<file path="config.mk">
export PLATFORM = ihp-sg13g2
export DESIGN_NAME = reg_bus_master
export DESIGN_NICKNAME = d
export VERILOG_FILES = /design/src/rtl/reg_bus_pkg.sv /design/src/rtl/reg_bus_master.sv
export SDC_FILE = /design/constraint.sdc
export NUM_CORES = 1
export LEC_CHECK = 0
export BUFFER_PORTS_ARGS = -buffer_cell sg13g2_buf_4
export CORE_AREA = 20 20 137 140
export DETAILED_ROUTE_END_ITERATION = 8
export DIE_AREA = 0 0 157 160
export HOLD_SLACK_MARGIN = 0.12
export PLACE_DENSITY = 0.86
export SLEW_MARGIN = 20
export SYNTH_ARGS = -nofsm -noshare
export SYNTH_HDL_FRONTEND = slang
export SYNTH_SLANG_ARGS = --single-unit
</file>
<file path="constraint.sdc">
create_clock -name clk -period 1.75 [get_ports clk]
set_input_delay 0.0875 -clock clk [delete_from_list [all_inputs] [get_ports clk]]
set_output_delay 0.0875 -clock clk [all_outputs]
set_load 0.1 [all_outputs]
</file>
<file path="src/rtl/reg_bus_pkg.sv">
// reg_bus_pkg: op encodings, FSM states, illegal-op data pattern and default widths for reg_bus_master
package reg_bus_pkg;
   localparam int DEF_REG_WIDTH     = 32;
   localparam int DEF_ADDR_WIDTH    = 6;
   localparam int DEF_TIMEOUT_WIDTH = 16;
   localparam logic [31:0] BAD_DATA = 32'habadbeef;
   typedef enum logic [1:0] {
      OP_WR   = 2'b00,
      OP_RD   = 2'b01,
      OP_POLL = 2'b10,
      OP_ILL  = 2'b11
   } op_e;
   typedef enum logic [1:0] {
      S_IDLE,
      S_ACCESS,
      S_POLL_WAIT,
      S_RESP
   } state_e;
endpackage

</file>
<file path="src/rtl/reg_bus_master.sv">
// reg_bus_master: command-driven register bus master (write/read/poll); poll op enabled by REG_BUS_MASTER_POLL_EN
module reg_bus_master
   import reg_bus_pkg::*;
#(
   parameter int REG_WIDTH     = DEF_REG_WIDTH,
   parameter int ADDR_WIDTH    = DEF_ADDR_WIDTH,
   parameter int TIMEOUT_WIDTH = DEF_TIMEOUT_WIDTH
) (
   input  logic                     clk,
   input  logic                     rst,
   input  logic                     cmd_valid,
   output logic                     cmd_ready,
   input  logic [1:0]               cmd_op,
   input  logic [ADDR_WIDTH-1:0]    cmd_addr,
   input  logic [REG_WIDTH-1:0]     cmd_data,
   input  logic [REG_WIDTH-1:0]     cmd_mask,
   input  logic [TIMEOUT_WIDTH-1:0] timeout_limit,
   output logic                     rsp_valid,
   input  logic                     rsp_ready,
   output logic [REG_WIDTH-1:0]     rsp_data,
   output logic                     rsp_err,
   output logic                     bus_sel,
   output logic                     bus_wr_rd,
   output logic [ADDR_WIDTH-1:0]    bus_addr,
   output logic [REG_WIDTH-1:0]     bus_wdata,
   input  logic [REG_WIDTH-1:0]     bus_rdata,
   output logic                     busy
);
   state_e                r_state, w_next;
   op_e                   r_op;
   logic [ADDR_WIDTH-1:0] r_addr;
   logic [REG_WIDTH-1:0]  r_data, r_rsp_data;
   logic                  r_rsp_err;
   logic                  w_accept, w_illegal, w_done, w_poll_err;

   assign w_accept = r_state == S_IDLE && cmd_valid;

`ifdef REG_BUS_MASTER_POLL_EN
   logic [REG_WIDTH-1:0]     r_mask;
   logic [TIMEOUT_WIDTH-1:0] r_limit, r_cnt, w_cnt_inc, w_limit;
   logic                     w_match;

   assign w_illegal  = cmd_op == OP_ILL;
   assign w_cnt_inc  = &r_cnt ? r_cnt : r_cnt + TIMEOUT_WIDTH'(1);
   assign w_limit    = r_limit == '0 ? TIMEOUT_WIDTH'(1) : r_limit;
   assign w_match    = ((bus_rdata ^ r_data) & r_mask) == '0;
   assign w_done     = r_op != OP_POLL || w_match || w_cnt_inc == w_limit;
   assign w_poll_err = r_op == OP_POLL && !w_match;

   // poll context: mask/limit latched on accept, attempt counter bumped on every bus read
   always_ff @(posedge clk or posedge rst)
      if (rst) begin
         r_mask  <= '0;
         r_limit <= '0;
         r_cnt   <= '0;
      end else if (w_accept) begin
         r_mask  <= cmd_mask;
         r_limit <= timeout_limit;
         r_cnt   <= '0;
      end else if (r_state == S_ACCESS)
         r_cnt <= w_cnt_inc;
`else
   logic w_unused_cfg;

   assign w_illegal    = cmd_op[1];
   assign w_done       = 1'b1;
   assign w_poll_err   = 1'b0;
   assign w_unused_cfg = ^{cmd_mask, timeout_limit};
`endif

   // state register
   always_ff @(posedge clk or posedge rst)
      if (rst) r_state <= S_IDLE;
      else     r_state <= w_next;

   // command latch and response capture; illegal ops get their response at accept time
   always_ff @(posedge clk or posedge rst)
      if (rst) begin
         r_op       <= OP_WR;
         r_addr     <= '0;
         r_data     <= '0;
         r_rsp_data <= '0;
         r_rsp_err  <= 1'b0;
      end else if (w_accept) begin
         r_op       <= op_e'(cmd_op);
         r_addr     <= cmd_addr;
         r_data     <= cmd_data;
         r_rsp_data <= w_illegal ? REG_WIDTH'(BAD_DATA) : '0;
         r_rsp_err  <= w_illegal;
      end else if (r_state == S_ACCESS) begin
         r_rsp_data <= r_op == OP_WR ? '0 : bus_rdata;
         r_rsp_err  <= w_poll_err;
      end

   // next-state and handshake outputs
   always_comb begin
      w_next    = r_state;
      cmd_ready = 1'b0;
      rsp_valid = 1'b0;
      bus_sel   = 1'b0;
      case (r_state)
         S_IDLE: begin
            cmd_ready = 1'b1;
            if (cmd_valid) w_next = w_illegal ? S_RESP : S_ACCESS;
         end
         S_ACCESS: begin
            bus_sel = 1'b1;
            w_next  = w_done ? S_RESP : S_POLL_WAIT;
         end
         S_POLL_WAIT: w_next = S_ACCESS;
         S_RESP: begin
            rsp_valid = 1'b1;
            if (rsp_ready) w_next = S_IDLE;
         end
         default: w_next = S_IDLE;
      endcase
   end

   assign bus_wr_rd = bus_sel && r_op == OP_WR;
   assign bus_addr  = bus_sel ? r_addr : '0;
   assign bus_wdata = bus_wr_rd ? r_data : '0;
   assign busy      = r_state != S_IDLE;
   assign rsp_data  = r_rsp_data;
   assign rsp_err   = r_rsp_err;
endmodule

</file>
==> results.yml, run 1 <==
clock_network:
  path_clk_slew_ps: 30
  cts-root-buf: "buf_4"
  htree_levels: 4
  cts_sinks: 75
  tritoncts: "done"
  clk_latency_ps: 330
  clock_path_buffers: 2
  cts_made_buffers: 17
logic_synthesis:
  syn_inst: 322
  post_synth.cell_area_avg_sq_um: 19.5
  ys_types: 21
  yosysWarnings: 1
  synth_seq_cells: 75
  yosysSeqAreaShare: 0.584
  syn_area_sq_um: 6290
  syn_nets: 446
sta:
  report.final.slew_viol_count: 0
  setup_ws_ps: 157
  fin_skew_ps: 4.71
  tightest_slew_ps: 401
  drv_fanout: 1
  period_share: 0.910
  worst_hold_slack_ps: 303
  hold_viol: 0
  fin_crit_ps: 1590
  max_freq_ghz: 0.628
  max_slew_margin: 0.840
  rsz0062_at_grt: "false"
  setup_violations: 0
  tns_ps: 0
global_routing:
  grt_max_degree: 17
  grt_pass1_vias: 3498
  global_route.peak_usage_layer: "Metal2"
  grt_use_metal2: 0.293
  antenna_found_initial: 0
  metal4_usage: 0
  grt_first_pass_wirelength_microns: 27100
  use_metal3: 0.119
  grt_overflow: 0
  grt_util_all_layers: 0.0983
route:
  num_vias: 3334
  drcViolationCount: 0
  drtIter0Drc: 206
  drt-total-wl_microns: 18000
  vias_per_cell: 5.56
  wl_per_cell_microns: 29.9
  dr.pass1.iters: 4
  ant_nets: 0
setup_path:
  crit_required_ps: 1940
  cp_max_fo: 8
  worstSetupEndpointType: "flop"
  setup.worst_path.class: "reg -> reg"
  startpoint_type: "flop"
  cp.arrival_ps: 1780
  reg2reg_slack_ps: 160
power:
  combPwrFrac: 0.481
  seqPwrFrac: 0.398
  p_per_area_nw_per_um2: 929
  internal-power_w: 0.00570
  clkPwrFrac: 0.121
  peakVddDrop_uv: 11700
  p_leak_nw: 329
  p_sw_w: 0.00390
  swShare: 0.407
floorplan:
  die-area_sq_um: 25100
  die_h_microns: 160
  io_pins: 200
  taps: 0
  start_util: 0.460
  num_rows: 31
  core-area_sq_um: 13700
  die_w_microns: 157
place:
  io_buffers: 151
  dpl.hpwl_microns: 12700
  routabilityCongestion: 0.544
  place_ws_ps: 418
  placed_cell_area_sq_um: 8620
layout:
  synthToLayoutAreaGrowth_pct: 64.3
  fin_area_sq_um: 10300
  layout-drive-gt1-share: 0.290
  fin_util: 0.756
  antenna_cells: 0
  fin_nets: 721
run_status:
  status: "finished, violations left"
  failed_checks: "max-fanout violations"
job:
  max_cap_violations: 0
hold_path:
  hold_class: "reg -> reg"
==> timing repair <==
item,CTS,global route
hold endpoints to repair,79,0
setup buffers,0,0
endpoints found under the setup margin,0,19
resized for setup,0,1
hold buffers,79,0
==> metrics by stage <==
| step | power [W] | instances |
|---|---|---|
| after global placement | 0.00811 | 499 |
| after global routing | 0.00994 | 600 |
| after CTS | 0.00953 | 600 |
| after detailed placement | 0.00822 | 499 |
| final | 0.00960 | 600 |
| after floorplan | 0.00698 | 322 |
==> worst paths after layout <==
path / cells after the start / startpoint / to
max: 7 / r_op[0]$_DFFE_PP0P_ / rsp_data[1]$_DFFE_PP0P_
min: 2 / rsp_data[1]$_DFFE_PP0P_ / rsp_data[1]$_DFFE_PP0P_
max reg2reg: 7 / r_op[0]$_DFFE_PP0P_ / rsp_data[1]$_DFFE_PP0P_
min reg2reg: 2 / rsp_data[1]$_DFFE_PP0P_ / rsp_data[1]$_DFFE_PP0P_
max in group asynchronous: 5 / rst / r_data[6]$_DFFE_PP0P_
min in group asynchronous: 3 / rst / rsp_data[19]$_DFFE_PP0P_
==> placed cells by master, fill, tap and decap left out, types with 2 or more instances in the layout <==
| cell | n |
|---|---|
| buf_4 | 152 |
| dlygate4sd3_1 | 79 |
| dfrbpq_1 | 75 |
| buf_1 | 51 |
| inv_1 | 42 |
| mux2_1 | 40 |
| and2_1 | 38 |
| o21ai_1 | 34 |
| a21o_1 | 25 |
| a22oi_1 | 23 |
| buf_8 | 16 |
| nand3_1 | 9 |
| a21oi_1 | 3 |
| nand2b_1 | 2 |
| nor2b_2 | 2 |
| nand2_1 | 2 |
| buf_2 | 2 |
==> registers in the layout (all words and copies together), names as in the netlist <==
signal and count:
r_data 32, r_addr 6, rsp_err 1, r_op 2, rsp_data 32, r_state 2
==> area by class of cell <==
type / count / area [sq um]
Timing Repair Buffer: 283 / 3870
Sequential cell: 75 / 3670
Fill cell: 520 / 3340
Multi-Input combinational cell: 183 / 2160
Clock buffer: 17 / 392
Inverter: 37 / 201
Clock inverter: 5 / 27.2
==> cells in the mapped netlist <==
master    number  share of area
a21o_1        25          0.051
a21oi_1        3         0.0043
a22oi_1       23          0.040
and2_1        38          0.055
buf_1         15          0.017
buf_2          6         0.0087
buf_4          6          0.014
dfrbpq_1      75           0.58
inv_1         37          0.032
mux2_1        40           0.12
nand2_1        2         0.0023
nand2_2        1         0.0017
nand2b_1       2         0.0029
nand3_1        9          0.013
nand3b_1       1         0.0020
nor2_1         1         0.0012
nor2_2         1         0.0017
nor2b_1        1         0.0014
nor2b_2        1         0.0020
o21ai_1       34          0.049
or2_1          1         0.0014
==> routing by layer <==
layer | up-vias | wire length [microns]
Metal1 | 1700 | -
Metal2 | 1552 | 11100
Metal3 | 82 | 6220
Metal4 | 0 | 672
Metal5 | - | 0
==> worst max-delay path, cell delays in order (launching register included) <==
cell	delay (ps)
dfrbpq_1	230
buf_2	150
buf_1	180
buf_1	220
o21ai_1	110
a21o_1	120
dlygate4sd3_1	380
a22oi_1	60
==> power groups by stage <==
| stage | Clock [W] | Combinational, W | Sequential [W] |
|---|---|---|---|
| after floorplan | 0 | 0.00212 | 0.00486 |
| after global routing | 0.00124 | 0.00483 | 0.00388 |
| after CTS | 0.00117 | 0.00456 | 0.00380 |
| final | 0.00116 | 0.00462 | 0.00382 |
| after global placement | 0 | 0.00433 | 0.00378 |
| after detailed placement | 0 | 0.00440 | 0.00382 |
==> cell families after synthesis <==
group,synth area share
AO/OA/AOI/OAI,0.144
multiplexers,0.115
flip-flops,0.584
buffers and inverters,0.0719
AND/OR/NAND/NOR,0.0846
Note: power is estimated with default switching activity, not from simulation.
==> run 2: changes to the inputs <==
Settings changed: ABC_CLOCK_PERIOD_IN_PS set to 1750, CORE_AREA 20 20 137 140 to 20 20 160 121, DIE_AREA 0 0 157 160 to 0 0 180 141.
==> run 2 against run 1 <==
  * Final cell count down 1.8%
  * The run still ends with max-fanout violations unresolved
  * Sequential share of layout area down 0.97 points
  * Maximum frequency down 1.6%
  * Combinational power down 0.9%
  * Largest power group unchanged
  * Critical path depth unchanged
  * Global-route usage down 0.13 points
  * Critical endpoint is now bus_wdata[28]
  * Design area up 2.8%
  * Die area up 1.0%
  * Largest cell class unchanged
  * Clock-buffer cell count unchanged
  * Flip-flop and latch count unchanged
  * Clock power up 68%
==> results.yml, run 2 (synthesis results as in run 1) <==
global_routing:
  grt_util_all_layers: 0.0970
  grt_overflow: 0
  grt_pass1_vias: 3568
  grt_first_pass_wirelength_microns: 27300
  antenna_found_initial: 0
  grt_max_degree: 17
place:
  dp_cells: 492
  dpl.hpwl_microns: 12400
  routabilityCongestion: 0.572
  io_buffers: 151
power:
  peakVddDrop_uv: 30900
  p_per_area_nw_per_um2: 974
  p_leak_nw: 324
setup_path:
  rr_worst_depth: 6
  crit_required_ps: 1660
  setup.worst_path.class: "reg -> out"
  startpoint_type: "flop"
  reg2reg_slack_ps: 280
  path_depth: 7
  critPathSlowestCell: "dfrbpq_1"
  slowest_delay_ps: 230
  reg2reg_from: "r_op[1]$_DFFE_PP0P_"
  cp_max_fo: 8
  cp.arrival_ps: 1530
  worstSetupEndpointType: "primary output"
  cp.buffers_inverters: 4
  critPathTopFamily: "buffers and inverters"
  timing.rr.end: "rsp_data[3]$_DFFE_PP0P_"
  worstPathCellList: "nor2b_2 > nor2b_1 > buf_8 > buf_2 > buf_1 > and2_1 > buf_4"
sta:
  drv_fanout: 1
  max_slew_margin: 0.855
  max_freq_ghz: 0.618
  fin_skew_ps: 4.23
  period_share: 0.925
  setup_violations: 0
  tightest_slew_ps: 364
  rsz0062_at_grt: "false"
  fin_crit_ps: 1620
  tns_ps: 0
  report.final.slew_viol_count: 0
  hold_viol: 0
floorplan:
  die-area_sq_um: 25400
  taps: 0
  die_w_microns: 180
  core-area_sq_um: 13700
  start_util: 0.458
  io_pins: 200
  num_rows: 26
  die_h_microns: 141
layout:
  layout-drive-gt1-share: 0.304
  most-common-layout-cells: "buf_4, dlygate4sd3_1, dfrbpq_1, inv_1, mux2_1"
  fill_cells: 508
  multi_input_area_sq_um: 2160
  antenna_cells: 0
  synthToLayoutAreaGrowth_pct: 68.9
  fin_nets: 710
  instances_no_fill: 589
  fin_util: 0.773
  seqCellArea_sq_um: 3670
  mostFrequentLayoutCell: "buf_4"
route:
  wl_metal2_microns: 10300
  wl_per_cell_microns: 30.3
  drt-total-wl_microns: 17900
  drtIter0Drc: 187
  drcViolationCount: 0
  metal3_length_microns: 6920
  wl_metal4_microns: 615
  num_vias: 3351
  vias_per_cell: 5.69
  ant_nets: 0
  dr.pass1.iters: 4
hold_path:
  min_to: "r_addr[3]$_DFFE_PP0P_"
  hold_depth: 3
  hold_class: "in -> reg"
  min_from: "cmd_valid"
clock_network:
  clk_latency_ps: 290
  clock_path_buffers: 2
  postCtsResizedCells: 0
  path_clk_slew_ps: 30
  cts_made_buffers: 17
  cts_sinks: 75
  tritoncts: "done"
  htree_levels: 4
  cts-root-buf: "buf_8"
job:
  max_cap_violations: 0
run_status:
  status: "finished, violations left"
  failed_checks: "max-fanout violations"
[run 2: cell types whose count changed in the layout (fill, tap and decap cells not counted), sizes merged]
cell         change
buf              -7
dlygate4sd3      -4
[run 2: area by class of cell]
cell class                      count  share of cell area
Multi-Input combinational cell    183               0.204
Timing Repair Buffer              272               0.358
Clock buffer                       17              0.0706
Inverter                           37              0.0190
Sequential cell                    75               0.346
Clock inverter                      5             0.00256
[run 2: worst max path at each step]
stage	endpoint	slack, ps	start
after global placement	bus_wdata[22]	480	r_state[0]$_DFFE_PP0P_
after global routing	bus_wdata[28]	30	r_state[0]$_DFFE_PP0P_
after CTS	bus_wdata[29]	120	r_state[0]$_DFFE_PP0P_
after detailed placement	bus_wdata[29]	430	r_state[0]$_DFFE_PP0P_
final	bus_wdata[28]	130	r_state[0]$_DFFE_PP0P_
after floorplan	r_addr[0]$_DFFE_PP0P_	150	rst
[run 2: tightest hold or removal path: stages]
cell and delay [ps]:
buf_4 70, nand2_2 110, mux2_1 120
[run 2: layer usage]
layer	GRT usage	share of wire	vias up
Metal1	-	-	1670
Metal2	0.275	0.58	1570
Metal3	0.132	0.39	109
Metal4	0.000914	0.034	2
Metal5	0	0.00011	-
[run 2: report_power, final]
group | switching, W | internal, W | total, W
clock | 0.000573 | 0.00137 | 0.00195
sequential | 0.000335 | 0.00348 | 0.00382
combinational | 0.00307 | 0.00150 | 0.00458
total | 0.00398 | 0.00636 | 0.0103
[run 2: timing repair]
item / in CTS / in global routing
endpoints found under the hold margin: 75 / 0
hold buffers: 75 / 0
setup buffers: 0 / 0
setup endpoints to repair: 0 / 0
[run 2: stage by stage]
step / worst slack, ps / hold slack [ps] / cell area (sq um) / total power (W)
finish: 131 / 164 / 10600 / 0.0103
global route: 30.0 / 173 / 10600 / 0.0107
CTS: 120 / 157 / 10600 / 0.0103
detailed placement: 433 / 259 / 8620 / 0.00822
global placement: 484 / 256 / 8600 / 0.00811
floorplan: 150 / 186 / 6290 / 0.00698
==> run 3: changes to the inputs <==
Settings changed: CORE_AREA 20 20 160 121 to 20 20 158 120, CTS_BUF_LIST set to sg13g2_buf_4, DIE_AREA 0 0 180 141 to 0 0 178 140, PLACE_DENSITY 0.86 to 0.88, SLEW_MARGIN 20 to unset.
==> run 3 against run 2 <==
  * The flow still finishes with violations (max-fanout violations)
  * Maximum frequency rose by 4.9%
  * First-iteration DRC count is 32% higher
  * Clock skew up 3.0 ps
==> results.yml, run 3 (synthesis results as in run 1) <==
clock_network:
  tritoncts: "done"
  cts_setup_buffers: 0
  cts-root-buf: "buf_4"
  path_clk_slew_ps: 50
  clk_latency_ps: 290
  postCtsResizedCells: 0
  htree_levels: 4
  cts_sinks: 75
  cts_made_buffers: 17
  clock_path_buffers: 2
layout:
  mostFrequentLayoutCell: "buf_4"
  fin_nets: 720
  layout-drive-gt1-share: 0.290
  antenna_cells: 0
  most-common-layout-cells: "buf_4, dlygate4sd3_1, dfrbpq_1, buf_1, inv_1"
  synthToLayoutAreaGrowth_pct: 61.4
sta:
  max_freq_ghz: 0.647
  period_share: 0.883
  fin_skew_ps: 7.23
  setup_violations: 0
  fin_crit_ps: 1540
  drv_fanout: 1
  tns_ps: 0
  report.final.slew_viol_count: 0
  hold_viol: 0
  setup_ws_ps: 206
  tightest_slew_ps: 404
  max_slew_margin: 0.839
  rsz0062_at_grt: "false"
global_routing:
  grt_max_degree: 17
  metal4_usage: 0.00564
  grt_overflow: 0
  antenna_found_initial: 0
  grt_use_metal2: 0.267
  grt_pass1_vias: 3670
  grt_first_pass_wirelength_microns: 27400
  global_route.peak_usage_layer: "Metal2"
  grt_util_all_layers: 0.0998
  use_metal3: 0.142
place:
  place_ws_ps: 436
  routabilityCongestion: 0.565
  dpl.hpwl_microns: 12700
  io_buffers: 151
floorplan:
  io_pins: 200
  taps: 0
  num_rows: 25
  start_util: 0.483
  core-area_sq_um: 13000
  die_h_microns: 140
  die-area_sq_um: 24900
  die_w_microns: 178
route:
  dr.pass1.iters: 4
  wl_per_cell_microns: 30.1
  drtIter0Drc: 246
  num_vias: 3405
  ant_nets: 0
  vias_per_cell: 5.68
  drt-total-wl_microns: 18000
  drcViolationCount: 0
power:
  p_leak_nw: 292
  p_per_area_nw_per_um2: 903
  peakVddDrop_uv: 12800
  p_total_w: 0.00916
run_status:
  failed_checks: "max-fanout violations"
  status: "finished, violations left"
setup_path:
  cp.arrival_ps: 1460
  crit_required_ps: 1660
  setup.worst_path.class: "reg -> out"
  worstSetupEndpointType: "primary output"
  cp_max_fo: 8
  startpoint_type: "flop"
job:
  max_cap_violations: 0
hold_path:
  hold_class: "in -> async"
==> run 3: critical path, cell delays in order, from the launching register on <==
cell and delay (ps):
dfrbpq_1 240, nor2b_2 170, nor2b_1 130, buf_2 130
buf_1 180, and2_1 140, buf_4 170
==> run 3: path summary, 6_finish.rpt <==
path / startpoint / to / slack (ps) / depth (start not counted)
max: r_state[0]$_DFFE_PP0P_ / bus_wdata[4] / 210 / 6
min: rst / rsp_data[30]$_DFFE_PP0P_ / 170 / 2
max reg2reg: r_state[1]$_DFFE_PP0P_ / r_data[19]$_DFFE_PP0P_ / 410 / 6
min reg2reg: rsp_data[24]$_DFFE_PP0P_ / rsp_data[24]$_DFFE_PP0P_ / 310 / 2
max in group asynchronous: rst / r_data[7]$_DFFE_PP0P_ / 1040 / 4
min in group clk: rsp_data[24]$_DFFE_PP0P_ / rsp_data[24]$_DFFE_PP0P_ / 310 / 2
==> run 3: metal layers <==
layer   routed length, microns  share of wire
Metal5                       0              0
Metal4                     665          0.037
Metal3                    7220           0.40
Metal2                   10100           0.56
==> run 3: power breakdown <==
group	internal [W]	switching, W
clock	0.000362	0.000397
sequential	0.00347	0.000337
combinational	0.00151	0.00309
total	0.00534	0.00382
==> run 3: per-stage QoR <==
stage                     hold slack, ps  instance area, sq um  std cells  utilization
after detailed placement             257                  8630        501        0.663
after global routing                 158                 10100        599        0.780
after global placement               255                  8630        501        0.663
final                                168                 10100        599        0.780
after CTS                            165                 10100        599        0.780
after floorplan                      186                  6290        322            -
==> run 3: layout make-up <==
type | count | area (sq um)
Clock buffer | 17 | 247
Sequential cell | 75 | 3670
Timing Repair Buffer | 282 | 3840
Multi-Input combinational cell | 183 | 2160
Inverter | 37 | 201
Fill cell | 475 | 2870
Clock inverter | 5 | 27.2
==> run 3: what timing repair did <==
action | 4_1_cts | 5_1_grt
hold endpoints to repair | 75 | 0
setup endpoints to repair | 0 | 0
hold buffers | 76 | 0
